[src/rtl/clock_pkg.sv]
// -----------------------------------------------------------------------------
// clock_pkg
// Shared constants and types for the clock's calendar/time field counters.
//   - Field widths and lowest legal value for each clock field.
//   - Default auto-repeat timing for the adjust buttons.
//   - Repeat FSM state type used by btn_repeat.
//   - cnt_width(): width of a counter that must hold values 0 .. max(a,b)-1.
// -----------------------------------------------------------------------------
package clock_pkg;

  // Field widths
  localparam int unsigned SEC_W    = 6;
  localparam int unsigned MINUTE_W = 6;
  localparam int unsigned HOUR_W   = 5;
  localparam int unsigned DAY_W    = 6;
  localparam int unsigned MONTH_W  = 4;
  localparam int unsigned YEAR_W   = 7;

  // Lowest legal value per field
  localparam int unsigned SEC_MIN_VAL    = 0;
  localparam int unsigned MINUTE_MIN_VAL = 0;
  localparam int unsigned HOUR_MIN_VAL   = 0;
  localparam int unsigned DAY_MIN_VAL    = 1;
  localparam int unsigned MONTH_MIN_VAL  = 1;
  localparam int unsigned YEAR_MIN_VAL   = 0;

  // Button auto-repeat timing (clock cycles)
  localparam int unsigned REPEAT_DELAY_DEFAULT = 25_000_000;
  localparam int unsigned REPEAT_RATE_DEFAULT  = 5_000_000;

  // Repeat FSM states
  typedef enum logic [1:0] {
    RPT_IDLE   = 2'd0,
    RPT_DELAY  = 2'd1,
    RPT_REPEAT = 2'd2
  } rpt_state_t;

  // Counter width able to hold 0 .. max(a,b)-1, never less than one bit.
  function automatic int unsigned cnt_width(input int unsigned a, input int unsigned b);
    int unsigned m;
    int unsigned w;
    m = (a > b) ? a : b;
    w = $clog2(m);
    return (w < 1) ? 1 : w;
  endfunction

endpackage

[src/rtl/btn_repeat.sv]
// -----------------------------------------------------------------------------
// btn_repeat
// Press-edge detection plus hold-to-repeat timing for the field adjust buttons.
// A new press issues one step immediately; if the button stays held, a second
// step follows REPEAT_DELAY cycles later and then one every REPEAT_RATE cycles.
//
// Ports
//   clk      in   clock
//   rst_n    in   asynchronous active-low reset
//   enable   in   adjust mode (buttons are ignored while low)
//   up       in   increment button level
//   down     in   decrement button level
//   cancel   in   abort the current hold (parallel load); the FSM waits for a
//                 fresh press afterwards
//   step     out  combinational step strobe for the current cycle
//   step_up  out  step direction (1 = up, 0 = down), valid with step
// -----------------------------------------------------------------------------
module btn_repeat
  import clock_pkg::*;
#(
  parameter int unsigned REPEAT_DELAY = REPEAT_DELAY_DEFAULT,
  parameter int unsigned REPEAT_RATE  = REPEAT_RATE_DEFAULT
) (
  input  logic clk,
  input  logic rst_n,
  input  logic enable,
  input  logic up,
  input  logic down,
  input  logic cancel,
  output logic step,
  output logic step_up
);

  localparam int unsigned      CNT_W      = cnt_width(REPEAT_DELAY, REPEAT_RATE);
  localparam logic [CNT_W-1:0] DELAY_LAST = CNT_W'(REPEAT_DELAY - 1);
  localparam logic [CNT_W-1:0] RATE_LAST  = CNT_W'(REPEAT_RATE - 1);

  rpt_state_t       state_q, state_d;
  logic [CNT_W-1:0] cnt_q, cnt_d;
  logic             act_q;   // qualified direction was active last cycle
  logic             up_q;    // up level last cycle (direction when act_q)
  logic             act;
  logic             press;

  // Exactly one of up/down pressed, and only while adjusting.
  assign act     = enable & (up ^ down);
  // New press: direction just became active, or flipped polarity.
  assign press   = act & ~(act_q & (up_q == up));
  assign step_up = up;

  always_ff @(posedge clk or negedge rst_n) begin
    if (!rst_n) begin
      state_q <= RPT_IDLE;
      cnt_q   <= '0;
      act_q   <= 1'b0;
      up_q    <= 1'b0;
    end else begin
      state_q <= state_d;
      cnt_q   <= cnt_d;
      act_q   <= act;
      up_q    <= up;
    end
  end

  always_comb begin
    state_d = state_q;
    cnt_d   = cnt_q;
    step    = 1'b0;
    if (!act || cancel) begin
      state_d = RPT_IDLE;
      cnt_d   = '0;
    end else if (press) begin
      state_d = RPT_DELAY;
      cnt_d   = '0;
      step    = 1'b1;
    end else begin
      case (state_q)
        RPT_DELAY: begin
          if (cnt_q == DELAY_LAST) begin
            state_d = RPT_REPEAT;
            cnt_d   = '0;
            step    = 1'b1;
          end else begin
            cnt_d = cnt_q + 1'b1;
          end
        end
        RPT_REPEAT: begin
          if (cnt_q == RATE_LAST) begin
            cnt_d = '0;
            step  = 1'b1;
          end else begin
            cnt_d = cnt_q + 1'b1;
          end
        end
        default: begin
          // IDLE with the button still held (e.g. after a load): wait for
          // a release and a fresh press.
          state_d = RPT_IDLE;
          cnt_d   = '0;
        end
      endcase
    end
  end

endmodule

[src/rtl/cal_field_counter.sv]
// -----------------------------------------------------------------------------
// cal_field_counter
// One calendar/time field (sec, min, hour, day, month, year) of the clock.
// Holds a value in [MIN_VAL, emax] with emax = max(max_val, MIN_VAL); advances
// on a cascade tick and emits a one-cycle carry when the tick wraps; supports
// manual up/down adjustment, parallel load, and clamps down when max_val
// shrinks at run time.
//
// Build option
//   CAL_FIELD_AUTOREPEAT_EN  defined: held buttons auto-repeat through
//                            btn_repeat (REPEAT_DELAY / REPEAT_RATE).
//                            undefined: one step per press, no repeat logic.
//
// Ports
//   clk         in   clock
//   rst_n       in   asynchronous active-low reset
//   tick        in   cascade pulse from the next-lower field
//   manual_set  in   adjust mode enable (level)
//   up / down   in   adjust buttons (levels, debounced)
//   load        in   parallel load strobe
//   load_val    in   value to load (clamped into range)
//   max_val     in   current upper bound (may change at run time)
//   value       out  field value (registered)
//   carry_out   out  one-cycle pulse on tick-driven wrap (registered)
//   adj_step    out  one-cycle pulse on each manual step (registered)
// -----------------------------------------------------------------------------
module cal_field_counter
  import clock_pkg::*;
#(
  parameter int unsigned WIDTH        = 6,
  parameter int unsigned MIN_VAL      = 1,
  parameter int unsigned RESET_VAL    = 1,
  parameter int unsigned REPEAT_DELAY = REPEAT_DELAY_DEFAULT,
  parameter int unsigned REPEAT_RATE  = REPEAT_RATE_DEFAULT
) (
  input  logic             clk,
  input  logic             rst_n,
  input  logic             tick,
  input  logic             manual_set,
  input  logic             up,
  input  logic             down,
  input  logic             load,
  input  logic [WIDTH-1:0] load_val,
  input  logic [WIDTH-1:0] max_val,
  output logic [WIDTH-1:0] value,
  output logic             carry_out,
  output logic             adj_step
);

  // Reject unusable parameter sets at elaboration.
  if ((RESET_VAL < MIN_VAL) || ((RESET_VAL >> WIDTH) != 0) ||
      (REPEAT_DELAY < 1) || (REPEAT_RATE < 1)) begin : g_bad_cfg
    $error("cal_field_counter: illegal parameter combination");
  end

  // One extra bit so value+1 cannot overflow when emax = 2^WIDTH-1.
  localparam logic [WIDTH:0] MIN_X = (WIDTH+1)'(MIN_VAL);

  logic [WIDTH-1:0] value_q, value_d;
  logic             carry_q, carry_d;
  logic             adj_q, adj_d;

  logic             step;
  logic             step_up;

  // ---------------------------------------------------------------------------
  // Manual step source
  // ---------------------------------------------------------------------------
`ifdef CAL_FIELD_AUTOREPEAT_EN
  btn_repeat #(
    .REPEAT_DELAY (REPEAT_DELAY),
    .REPEAT_RATE  (REPEAT_RATE)
  ) u_btn_repeat (
    .clk     (clk),
    .rst_n   (rst_n),
    .enable  (manual_set),
    .up      (up),
    .down    (down),
    .cancel  (load),
    .step    (step),
    .step_up (step_up)
  );
`else
  logic press_act;
  logic press_act_q;
  logic press_up_q;

  assign press_act = manual_set & (up ^ down);

  always_ff @(posedge clk or negedge rst_n) begin
    if (!rst_n) begin
      press_act_q <= 1'b0;
      press_up_q  <= 1'b0;
    end else begin
      press_act_q <= press_act;
      press_up_q  <= up;
    end
  end

  // One step per new press (or polarity change); a concurrent load wins.
  assign step    = press_act & ~(press_act_q & (press_up_q == up)) & ~load;
  assign step_up = up;
`endif

  // ---------------------------------------------------------------------------
  // Value datapath
  // ---------------------------------------------------------------------------
  logic [WIDTH:0] val_x;
  logic [WIDTH:0] max_x;
  logic [WIDTH:0] emax_x;
  logic [WIDTH:0] load_x;
  logic [WIDTH:0] inc_x;
  logic [WIDTH:0] dec_x;
  logic [WIDTH:0] next_x;

  assign val_x  = {1'b0, value_q};
  assign max_x  = {1'b0, max_val};
  assign load_x = {1'b0, load_val};
  assign emax_x = (max_x > MIN_X) ? max_x : MIN_X;

  // Up wraps from emax (or anything above it) to MIN_VAL.
  assign inc_x  = (val_x >= emax_x) ? MIN_X : (val_x + 1'b1);
  // Down wraps from MIN_VAL to emax; an out-of-range value also lands on emax.
  assign dec_x  = ((val_x <= MIN_X) || (val_x > emax_x)) ? emax_x : (val_x - 1'b1);

  always_comb begin
    next_x  = val_x;
    carry_d = 1'b0;
    adj_d   = 1'b0;
    if (load) begin
      if (load_x < MIN_X) begin
        next_x = MIN_X;
      end else if (load_x > emax_x) begin
        next_x = emax_x;
      end else begin
        next_x = load_x;
      end
    end else if (step) begin
      next_x = step_up ? inc_x : dec_x;
      adj_d  = 1'b1;
    end else if (tick && !manual_set) begin
      next_x  = inc_x;
      carry_d = (val_x >= emax_x);
    end else if (val_x > emax_x) begin
      next_x = emax_x;
    end
    value_d = WIDTH'(next_x);
  end

  always_ff @(posedge clk or negedge rst_n) begin
    if (!rst_n) begin
      value_q <= WIDTH'(RESET_VAL);
      carry_q <= 1'b0;
      adj_q   <= 1'b0;
    end else begin
      value_q <= value_d;
      carry_q <= carry_d;
      adj_q   <= adj_d;
    end
  end

  assign value     = value_q;
  assign carry_out = carry_q;
  assign adj_step  = adj_q;

endmodule
[config.mk]
export PLATFORM = asap7
export DESIGN_NAME = cal_field_counter
export DESIGN_NICKNAME = d
export VERILOG_FILES = /design/src/rtl/clock_pkg.sv /design/src/rtl/btn_repeat.sv /design/src/rtl/cal_field_counter.sv
export SDC_FILE = /design/constraint.sdc
export NUM_CORES = 1
export LEC_CHECK = 0
export ABC_AREA = 1
export ABC_CLOCK_PERIOD_IN_PS = 370
export BUFFER_PORTS_ARGS = -buffer_cell BUFx3_ASAP7_75t_R
export CORE_MARGIN = 1.5
export CORE_UTILIZATION = 55
export CORNER = BC
export DETAILED_ROUTE_END_ITERATION = 10
export PLACE_DENSITY = 0.91
export SYNTH_ARGS = -nofsm -noshare
export SYNTH_HDL_FRONTEND = slang
export SYNTH_SLANG_ARGS = --single-unit
[constraint.sdc]
# times in ps, capacitances in fF
create_clock -name clk -period 370 [get_ports clk]
set_clock_uncertainty 20 [all_clocks]
set_input_delay 18.5 -clock clk [delete_from_list [all_inputs] [get_ports clk]]
set_output_delay 18.5 -clock clk [all_outputs]
set_load 2 [all_outputs]
### Word level (Yosys, flattened, before mapping)

Index checks and enable logic that the tools add are counted.

* register bits after elaboration: 10
* input bits: 19
* output and inout bits: 8
* word-level logic and storage cells: 40

* $add $sub $neg: 2
* order comparisons: 6
* eq/ne operators: 1
* mux-type cells: 15
* bitwise gates (word level): 7
* reductions and logical operators: 4

Operator list (number)
* $mux 6: 10
* $gt 6x6->1: 2
* $add 6x1->6 const B: 1
* $ge 6x6->1: 1
* $gt 6x1->1 const B: 1
* $le 6x1->1 const B: 1
* $lt 6x1->1 const B: 1
* $sub 6x1->6 const B: 1
* $mux 1: 5
* $and 1x1->1: 4
* $reduce_bool 4->1: 1
* $not 1->1: 2
* $eq 1x1->1: 1
* $logic_and 1x1->1: 1
* $logic_not 1->1: 1
* $logic_or 1x1->1: 1
* $xor 1x1->1: 1

### Longest topological paths before layout

Gate-level depths: netlist of the first run.

* depth after elaboration: 8
* gate-level depth with buffers: 13
* mapped depth without buffers: 11

### Worst setup path before layout of the first run

Ideal clock, no wire load.

* path type: flip-flop to flip-flop
* start: register value_q[5], in the netlist value[5]
* end: register value_q[0], in the netlist value[0]
* library setup time: 15.1 ps
* arrival: 210.1 ps
* data required time: 334.9 ps
* slack: 124.8 ps
* stages on the path, launching flop included: 13
* path buffers: 1
* clock period less this slack: 245.2 ps
* cells stage by stage: DFFASRHQNx1 XNOR2x1 NOR2x2 NAND3x1 NAND2x2 INVx3 NAND2x2 NAND2x2 NAND2x2 BUFx12f NAND3x2 AOI21x1 AOI21x1

* longest elaborated chain between the ends: 6
* elaborated cells between the ends (all ways): 11
* those cells by class: 3 x order compare; 6 x mux; 2 x reduce/logical

RTL lines
* from (decl): line cal_field_counter.sv:59 `logic [WIDTH-1:0] value_q, value_d;`
* from (signal assigned): line cal_field_counter.sv:152 `value_q <= WIDTH'(RESET_VAL);`
* from (signal assigned): line cal_field_counter.sv:156 `value_q <= value_d;`
* $le 6x1->1 or $gt 6x6->1 (tied branches): line cal_field_counter.sv:124, cal_field_counter.sv:144
* $logic_or 1x1->1: line cal_field_counter.sv:124 `assign dec_x = ((val_x <= MIN_X) || (val_x > emax_x)) ? emax_x : (val_x - 1'b1);`
* $mux 6: line cal_field_counter.sv:124
* $mux 6: line cal_field_counter.sv:139 `next_x = step_up ? inc_x : dec_x;`
* $mux 6: line cal_field_counter.sv:138 `end else if (step) begin`
* $mux 6: line cal_field_counter.sv:130 `if (load) begin`

Several ways; a longest one is shown, not always the timed one.
A chain may end at the register's enable or synchronous reset.

### Final worst setup path of the first run

* start: register value_q[3], in the netlist value[3]
* end: register value_q[5], in the netlist value[5]

The elaborated chain is that of the path after synthesis.

==> flow_metrics.py, run 1 <==
metrics = {
    "final_layout": {
        "antenna_cells": 0,
        "finish.instance_area_um2": 27.6,
        "layout_common_cells": "32 x NOR2x1, 27 x INVx1, 26 x BUFx3, 20 x NAND2x1, 19 x AOI21x1",
        "final_common_cell": "NOR2x1",
        "fillCellCount": 214,
        "finish.net_count": 266,
        "layout-drive-gt1-share_pct": 35.4,
        "area_delta_synth_final_pct": 16.1,
    },
    "power": {
        "seq_power_share_pct": 18.8,
        "swShare_pct": 50.3,
        "power.share.combinational_pct": 70.0,
        "power_density_nw_per_um2": 12400,
        "p_clk_share_pct": 11.2,
        "internal-power_mw": 0.171,
        "ir_worst_vdd_uv": 3590,
        "leakage_nw": 15.6,
        "netSwitchingPower_mw": 0.172,
        "finalPower_mw": 0.343,
    },
    "timing": {
        "tightest_slew_ps": 61.8,
        "setup_viol": 0,
        "fmax_mhz": 3560,
        "fin_crit_sh_pct": 76.0,
        "holdWs_ps": 0.913,
        "min_period_ps": 281,
        "relSlewSlack_pct": 80.7,
        "totalNegativeSetupSlack_ps": 0,
        "hold_violations": 0,
        "rsz0062_at_grt": "no",
        "slew_viol_final": 0,
        "layout_setup_ws_ps": 88.9,
    },
    "cts": {
        "cts_buffer_depth": 2,
        "clock_tree.htree_level_count": 1,
        "clkSinkCount": 10,
        "cts.clk_slew.worst_paths_ps": 16,
        "cts_tree": "built",
        "cts_root_buf": "BUFx2",
        "cts_buffers": 3,
        "worst_skew_pair.late_latency_ps": 30,
    },
    "worst_setup_path": {
        "path_cells": "XNOR2x1, NOR2x1, NAND3x1, NAND2x2, INVx3, NAND2x2, NAND2x2, NAND2x2, OA211x2, AOI21x1",
        "critical_path_required_ps": 368,
        "critPathBufInv": 1,
        "cp_data_arrival_time_ps": 279,
        "max_stage_delay_ps": 64,
        "cp_top_family": "simple AND/OR/NAND/NOR gates",
        "slowest_stage": "DFFASRHQNx1",
        "cp-end-kind": "flop",
        "critPathKind": "reg -> reg",
        "crit_fanout": 11,
        "worstSetupStartpointType": "flop",
        "crit_path_frequent_cell": "NAND2x2",
    },
    "synth": {
        "ys_seq_area_share_pct": 15.9,
        "synth-seq-cells": 10,
        "yosysTopAreaCell": "DFFASRHQNx1",
        "syn_area_um2": 23.8,
        "synth_area_leaders": "DFFASRHQNx1 16%, NOR2x1 12%, AOI21x1 9.3%",
        "synth_cells": 207,
        "ys_types": 34,
        "avgSynthCellArea_um2": 0.115,
        "ys_warn_count": 1,
        "netlist.area_leader.share_pct": 15.9,
    },
    "routing": {
        "m3_length_um": 251,
        "wl_per_cell_um": 1.63,
        "ant_nets": 0,
        "vias": 1873,
        "dr.pass1.iters": 2,
        "vias_per_cell": 6.41,
        "dr_wl_m4_um": 37,
        "remaining_drc_errors": 0,
        "detail_route.iter0.violations": 21,
        "wl_um": 475,
        "m2_length_um": 166,
    },
    "global_routing": {
        "grt.overflow.total": 0,
        "grtUsagem2_pct": 13.5,
        "grt_start_max_net_pins": 12,
        "first_global_vias": 1776,
        "m3_usage_pct": 14.9,
        "grt_use_total_pct": 6.61,
        "grt_pass1_wl_um": 782,
        "global_route.peak_usage_layer": "M3",
        "grtUsagem4_pct": 1.18,
    },
    "floorplan": {
        "ios": 27,
        "die_y_um": 9.58,
        "core_area_um2": 40.6,
        "die_width_um": 9.58,
        "initial_core_util_pct": 58.6,
        "num_rows": 23,
        "die-area_um2": 91.7,
    },
    "job": {
        "drv_cap": 0,
    },
    "run_status": {
        "status": "complete, no violations",
    },
    "placed_design": {
        "detailed_place.area_um2": 26.4,
        "dp_hpwl_um": 389,
        "gp_congestion": 0.520,
        "portBuffers": 26,
        "dp_slack_ps": 91.4,
    },
    "worst_hold_path": {
        "hold_path.class": "in -> async",
    },
}
-- cell type report --
cell class                 count  area [um2]  share of cell area [%]
tap                           46        1.34                    4.86
clock buffer                   4       0.394                    1.43
timing repair buffer          37        3.08                    11.1
sequential                    10        3.79                    13.7
inverter                      33        1.59                    5.76
tie                           10       0.437                    1.58
multi-input combinational    152        17.0                    61.5
-- cells in the mapped netlist --
| library cell | count |
|---|---|
| BUFx2 | 3 |
| OAI22x1 | 2 |
| AND2x2 | 7 |
| BUFx6f | 4 |
| XOR2x2 | 7 |
| NOR3x1 | 1 |
| AO21x1 | 7 |
| NOR2x2 | 4 |
| OAI21x1 | 13 |
| INVx2 | 4 |
| INVx5 | 1 |
| BUFx3 | 1 |
| AOI22x1 | 3 |
| INVx3 | 1 |
| AO22x1 | 1 |
| NAND3x2 | 1 |
| NOR2x1 | 32 |
| DFFASRHQNx1 | 10 |
| BUFx12f | 1 |
| BUFx4f | 2 |
| AND3x1 | 3 |
| INVx1 | 27 |
| AOI211x1 | 1 |
| OA211x2 | 1 |
| MAJx2 | 1 |
| NAND3x1 | 4 |
| AND2x4 | 1 |
| NAND2x1 | 20 |
| AOI21x1 | 19 |
| TIEHIx1 | 1 |
| OA21x2 | 13 |
| NAND2x2 | 5 |
| AND5x1 | 2 |
| XNOR2x1 | 4 |
-- kinds of logic after synthesis --
| logic type | Yosys count | synth area share [%] |
|---|---|---|
| compound gates | 60 | 28.7 |
| xor+xnor | 11 | 7.66 |
| fa+ha+maj | 1 | 0.551 |
| other cells | 1 | 0.184 |
| simple gates | 80 | 34.5 |
| buf+inv | 44 | 12.5 |
| flops | 10 | 15.9 |
-- power groups by stage --
stage | sequential [mW] | combinational [mW] | clock (mW)
after floorplan | 0.0525 | 0.227 | 0
after global placement | 0.0651 | 0.234 | 0
after detailed placement | 0.0655 | 0.236 | 0
after CTS | 0.0646 | 0.240 | 0.0384
after global routing | 0.0653 | 0.249 | 0.0400
final | 0.0645 | 0.240 | 0.0383
-- worst min-delay path, delay by kind of cell --
kind | cells | cell delay, ps
buffers and inverters | 4 | 55
-- metal layers --
metal	vias up	part of all wire [%]
M1	721	-
M3	108	53
M2	1021	35
M7	-	0
M5	0	4.0
M6	0	0
M4	23	7.8
-- repair_timing --
item,in CTS,in global routing
setup buffers,0,0
hold buffers,11,0
hold endpoints to repair,16,0
gates resized for setup,0,0
-- worst paths after layout --
| kind | from | end | slack, ps | cells after the start |
|---|---|---|---|---|
| min in group clk | load_val[5] | value[5] | 1 | 4 |
| worst max register to register | value[3] | value[5] | 89 | 10 |
| worst min-delay path | rst_n | value[5] | 0.9 | 4 |
| worst min register to register | press_act_q | carry_out | 47 | 5 |
| max in group asynchronous | rst_n | value[0] | 305 | 4 |
| worst max-delay path | value[3] | value[5] | 89 | 10 |
-- sequential cells by signal, indices dropped and copies added, names as in the netlist --
signal       flops
value            6
adj_step         1
carry_out        1
press_act_q      1
press_up_q       1
-- through the flow --
step / cells / utilization [%]
after global routing: 292 / 68.1
after detailed placement: 277 / 65.1
after global placement: 277 / 65.1
after floorplan: 216 / -
final: 292 / 68.1
after CTS: 292 / 68.1
No activity file was read; power rests on OpenSTA's default activity.
==> inputs of run 2 (changes only) <==
ABC_AREA = 0   (was 1)
ABC_CLOCK_PERIOD_IN_PS = 250   (was 370)
CORE_UTILIZATION = 52   (was 55)
PLACE_DENSITY = 0.9   (was 0.91)
clock period = 250 ps   (was 370 ps; I/O delays follow)
==> run 2 against run 1 <==
The run now ends with negative setup slack unresolved; sequential cell count unchanged; sequential power up 14%; final cell count up 6.5%; critical path type unchanged; critical endpoint is now value[4].
==> flow_metrics.py, run 2 <==
metrics = {
    "floorplan": {
        "ios": 27,
        "initial_core_util_pct": 53.9,
        "die_y_um": 9.65,
        "die_width_um": 9.65,
        "num_rows": 24,
        "core_area_um2": 42.7,
        "die-area_um2": 93.1,
    },
    "worst_setup_path": {
        "critical_path_required_ps": 248,
        "critPathKind": "reg -> reg",
        "rr_endpoint": "value[4]",
        "rrSetupSlack_ps": -1,
        "rr_startpoint": "value[1]",
        "reg2reg_depth": 8,
        "worstSetupStartpointType": "flop",
        "crit_fanout": 4,
        "cp-end-kind": "flop",
        "cp_data_arrival_time_ps": 249,
    },
    "cts": {
        "cts_buffers": 3,
        "cts_buffer_depth": 2,
        "clkSinkCount": 10,
        "clock_tree.htree_level_count": 1,
        "cts_tree": "built",
        "worst_skew_pair.late_latency_ps": 31,
        "cts.clk_slew.worst_paths_ps": 16,
        "cts_root_buf": "BUFx2",
    },
    "routing": {
        "vias_per_cell": 6.88,
        "remaining_drc_errors": 0,
        "m3_length_um": 302,
        "ant_nets": 0,
        "dr_wl_m4_um": 76,
        "m2_length_um": 181,
        "dr.pass1.iters": 3,
        "detail_route.iter0.violations": 37,
        "wl_um": 579,
        "vias": 2140,
        "wl_per_cell_um": 1.86,
    },
    "placed_design": {
        "gp_congestion": 0.516,
        "dpl.cell_count": 286,
        "portBuffers": 26,
        "dp_hpwl_um": 447,
    },
    "timing": {
        "rsz0062_at_grt": "yes",
        "relSlewSlack_pct": 79.7,
        "setup_viol": 1,
        "tightest_slew_ps": 64.8,
        "min_period_ps": 251,
        "layout_setup_ws_ps": -0.984,
        "fmax_mhz": 3980,
        "holdWs_ps": 2.04,
        "fin_crit_sh_pct": 100,
        "slew_viol_final": 0,
        "hold_violations": 0,
    },
    "synth": {
        "ys_types": 41,
        "synth_cells": 194,
        "ys_seq_area_share_pct": 16.5,
        "yosysMostFrequentCell": "INVx1",
        "yosysTopAreaCell": "DFFASRHQNx1",
        "netlist.area_leader.share_pct": 16.5,
        "avgSynthCellArea_um2": 0.119,
        "synth-seq-cells": 10,
        "ys_warn_count": 1,
        "synth-async-reset-ratio_pct": 100,
        "syn_area_um2": 23.0,
        "netlist_top_cells_count": "23 x INVx1, 12 x NAND2x1, 12 x OR3x1",
        "synth_flop_cell": "DFFASRHQNx1",
        "synth_area_leaders": "DFFASRHQNx1 16%, XNOR2x2 6.3%, NAND2x1 4.6%",
    },
    "final_layout": {
        "antenna_cells": 0,
        "area_delta_synth_final_pct": 29.7,
        "final_common_cell": "BUFx3",
        "layout-drive-gt1-share_pct": 49.8,
        "finish.net_count": 283,
        "multi_input_area_um2": 16.6,
        "final_core_util_pct": 69.9,
        "layout_common_cells": "51 x BUFx3, 23 x BUFx2, 22 x INVx1, 12 x NAND2x1",
        "largest_register_ffs": 6,
        "layoutNonFillerInstCount": 311,
        "fillCellCount": 219,
        "seqCellArea_um2": 3.79,
    },
    "run_status": {
        "status": "finished, violations left",
        "failed_checks": "negative setup slack",
    },
    "global_routing": {
        "grt_use_total_pct": 7.92,
        "first_global_vias": 1965,
        "grt_start_max_net_pins": 11,
        "grt.overflow.total": 0,
        "grt_pass1_wl_um": 910,
    },
    "power": {
        "leakage_nw": 17.1,
        "ir_worst_vdd_uv": 3040,
        "finalPower_mw": 0.488,
        "power.share.combinational_pct": 73.0,
        "netSwitchingPower_mw": 0.206,
        "swShare_pct": 42.2,
        "p_clk_share_pct": 12.0,
        "seq_power_share_pct": 15.1,
        "internal-power_mw": 0.282,
        "power_density_nw_per_um2": 16300,
    },
    "worst_hold_path": {
        "hp-start": "load_val[4]",
        "holdPathStages": 3,
        "hold_path.class": "in -> reg",
        "whs_endpoint": "value[4]",
    },
    "job": {
        "drv_cap": 0,
    },
}
[run 2: cell count changes in the layout (fill, tap and decap cells not counted), moves of 8 or more]
cell,change
AOI21x1,-14
BUFx2,+9
BUFx3,+25
NAND2x1,-8
NOR2x1,-25
OR3x1,+10
XNOR2x2,+9
[run 2: worst max-delay path: stages, from the launching register on]
cell and delay [ps]:
DFFASRHQNx1 54, BUFx3 22, OR3x1 23, OR2x2 21, XNOR2x2 22, AND4x1 22, OA22x2 16, OA31x2 21
OA221x2 16
[run 2: worst max-delay path by stage]
stage	start	endpoint	slack [ps]	cells past startpoint
6_report	value[1]	value[4]	-1	8
5_1_grt	value[5]	value[1]	-3	8
4_1_cts	value[3]	value[2]	0.6	8
3_5_place_dp	value[5]	value[2]	-1	7
3_3_place_gp	value[5]	value[5]	2	8
2_1_floorplan	value[5]	value[2]	-6	8
[run 2: metal layers]
layer	vias up	part of all wire [%]	track usage, %
M1	818	-	-
M2	1127	31	16.2
M3	184	52	17.3
M4	11	13	2.07
M5	0	2.9	2.48
M6	0	0	0
M7	-	0	0
[run 2: area by class of cell]
type | instances | area share, %
Clock buffer | 4 | 1.32
Inverter | 25 | 3.81
Multi-Input combinational cell | 142 | 55.7
Sequential cell | 10 | 12.7
Tap cell | 48 | 4.69
Tie cell | 10 | 1.47
Timing Repair Buffer | 72 | 20.3
[run 2: metrics by stage]
| stage | area [um2] | setup slack, ps | setup TNS [ps] |
|---|---|---|---|
| 2_1_floorplan | 23.4 | -5.88 | -10.4 |
| 3_3_place_gp | 27.9 | 2.43 | 0 |
| 3_5_place_dp | 27.9 | -1.13 | -2.07 |
| 4_1_cts | 29.6 | 0.572 | 0 |
| 5_1_grt | 29.8 | -2.70 | -8.51 |
| 6_report | 29.8 | -0.984 | -0.984 |
[run 2: repair_timing]
action | 4_1_cts | 5_1_grt
hold buffers | 18 | 2
gates resized for setup | 1 | 2
endpoints found under the hold margin | 17 | 2
pin swaps | 1 | 13
setup buffers | 0 | 1
setup endpoints to repair | 5 | 5
[run 2: cells by family (layout without fill, tap and decap cells)]
group,Yosys count,in the layout,share of synthesized area [%]
DFF,10,10,16.5
other,1,10,0.190
and+or+nand+nor,67,67,27.2
AOI/OAI and AO/OA,63,63,36.5
xor gates and xnor gates,12,12,8.43
buffers and inverters,41,101,11.2
[run 2: power groups by stage]
stage / sequential, mW / clock (mW) / combinational (mW)
floorplan: 0.0683 / 0 / 0.275
global placement: 0.0745 / 0 / 0.336
detailed placement: 0.0746 / 0 / 0.340
CTS: 0.0734 / 0.0575 / 0.347
global route: 0.0741 / 0.0614 / 0.368
finish: 0.0735 / 0.0583 / 0.356
==> inputs of run 3 (changes only) <==
CORE_MARGIN = not set   (was 1.5)
PLACE_DENSITY = 0.8   (was 0.9)
==> run 3 against run 2 <==
The run still ends with negative setup slack unresolved; core utilization shrank 0.48 points; total power grew 0.36%; via count shrank 2.3%; die area shrank 20%; first-iteration DRC count grew 68%; final cell count shrank 0.96%; sequential share of layout area grew 0.088 points; worst hold slack lost 1.6 ps.
==> flow_metrics.py, run 3 (synthesis results as in run 2) <==
metrics = {
    "run_status": {
        "status": "finished, violations left",
        "failed_checks": "negative setup slack",
    },
    "placed_design": {
        "gp_congestion": 0.505,
        "dpl.cell_count": 280,
        "detailed_place.area_um2": 27.4,
        "portBuffers": 26,
        "dp_hpwl_um": 444,
        "dp_slack_ps": -6.61,
    },
    "routing": {
        "wl_per_cell_um": 1.80,
        "dr.pass1.iters": 4,
        "wl_um": 555,
        "detail_route.iter0.violations": 62,
        "ant_nets": 0,
        "vias_per_cell": 6.79,
        "vias": 2090,
        "remaining_drc_errors": 0,
    },
    "floorplan": {
        "die_y_um": 8.65,
        "ios": 27,
        "core_area_um2": 42.7,
        "num_rows": 24,
        "die_width_um": 8.65,
        "initial_core_util_pct": 53.9,
        "die-area_um2": 74.8,
    },
    "cts": {
        "cts.clk_slew.worst_paths_ps": 18,
        "cts_root_buf": "BUFx2",
        "cts_buffer_depth": 2,
        "worst_skew_pair.late_latency_ps": 31,
        "cts_buffers": 3,
        "cts_tree": "built",
        "clkSinkCount": 10,
        "clock_tree.htree_level_count": 1,
    },
    "final_layout": {
        "layout_common_cells": "48 x BUFx3, 23 x INVx1, 22 x BUFx2, 12 x NAND2x1",
        "finish.net_count": 280,
        "layout-drive-gt1-share_pct": 48.8,
        "largest_register_ffs": 6,
        "final_common_cell": "BUFx3",
        "area_delta_synth_final_pct": 28.8,
        "finish.instance_area_um2": 29.6,
        "layoutNonFillerInstCount": 308,
        "antenna_cells": 0,
    },
    "power": {
        "ir_worst_vdd_uv": 3440,
        "netSwitchingPower_mw": 0.207,
        "seq_power_share_pct": 15.0,
        "swShare_pct": 42.2,
        "p_clk_share_pct": 12.0,
        "finalPower_mw": 0.490,
        "power_density_nw_per_um2": 16500,
        "power.share.combinational_pct": 73.0,
        "leakage_nw": 17.1,
        "internal-power_mw": 0.283,
    },
    "worst_setup_path": {
        "reg2reg_depth": 7,
        "cp_top_family": "simple AND/OR/NAND/NOR gates",
        "crit_cells": 7,
        "path_cells": "XNOR2x2, OR3x2, OR5x1, OAI21x1, AND3x1, OA21x2, OA33x2",
        "critPathBufInv": 0,
        "worstSetupStartpointType": "flop",
        "slowest_stage": "DFFASRHQNx1",
        "critical_path_required_ps": 247,
        "crit_fanout": 7,
        "cp_data_arrival_time_ps": 250,
        "max_stage_delay_ps": 47,
        "critPathKind": "reg -> reg",
        "cp-end-kind": "flop",
    },
    "worst_hold_path": {
        "hold_path.class": "in -> reg",
        "holdPathStages": 4,
    },
    "global_routing": {
        "grt_pass1_wl_um": 915,
        "grt_start_max_net_pins": 11,
        "first_global_vias": 2048,
        "grt_use_total_pct": 9.46,
        "grt.overflow.total": 0,
    },
    "timing": {
        "tightest_slew_ps": 62.3,
        "totalNegativeSetupSlack_ps": -4.27,
        "fmax_mhz": 3950,
        "rsz0062_at_grt": "yes",
        "setup_viol": 3,
        "fin_crit_sh_pct": 101,
        "hold_violations": 0,
        "layout_setup_ws_ps": -3.13,
        "slew_viol_final": 0,
        "min_period_ps": 253,
        "relSlewSlack_pct": 80.5,
    },
    "job": {
        "drv_cap": 0,
    },
}
==> run 3: cell types whose count changed in the layout (fill, tap and decap cells not counted) <==
cell	previous run	this run
BUFx3	51	48
INVx2	3	2
BUFx6f	1	2
INVx1	22	23
BUFx2	23	22
==> run 3: cell type report <==
| class | instances | area (um2) |
|---|---|---|
| clock buffers | 4 | 0.394 |
| fillers | 238 | 13.0 |
| inverters | 25 | 1.12 |
| multi-input cells | 142 | 16.6 |
| flip-flops and latches | 10 | 3.79 |
| well taps | 48 | 1.40 |
| tie cells | 10 | 0.437 |
| repair buffers | 69 | 5.88 |
==> run 3: worst paths after layout <==
path	slack, ps	start	to
min in group asynchronous	5	rst_n	value[3]
worst min-delay path	0.5	load_val[5]	value[5]
max in group asynchronous	177	rst_n	value[0]
worst max-delay path	-3	value[5]	value[2]
worst min register to register	40	value[1]	value[1]
worst max register to register	-3	value[5]	value[2]
==> run 3: power by group through the flow <==
stage                     combinational (mW)  sequential, mW  clock [mW]
after floorplan                        0.275          0.0683           0
after global placement                 0.331          0.0748           0
after detailed placement               0.333          0.0751           0
after CTS                              0.345          0.0738      0.0576
after global routing                   0.370          0.0741      0.0597
final                                  0.358          0.0734      0.0586
==> run 3: worst min-delay path, delay by kind of cell <==
family	cells	cell delay, ps
AO/OA/AOI/OAI	3	40
buffers and inverters	1	12
==> run 3: through the flow <==
step                      utilization [%]  hold slack, ps
final                                69.4           0.474
after global placement               64.2           -3.14
after CTS                            68.8           0.990
after floorplan                         -           -33.3
after global routing                 69.4           0.840
after detailed placement             64.2           -3.19
==> run 3: what timing repair did <==
action | CTS | global route
pin swaps | 4 | 7
setup buffers | 2 | 3
hold buffers | 19 | 0
resized for setup | 1 | 1
hold endpoints to repair | 18 | 0
endpoints found under the setup margin | 6 | 5
==> run 3: per-layer routing <==
metal	GRT usage, %	routed length (um)	vias to the layer above
M7	0	0	-
M6	0	0	0
M5	2.68	15	0
M4	1.42	71	17
M3	21.5	287	166
M2	19.6	181	1095
M1	-	-	812
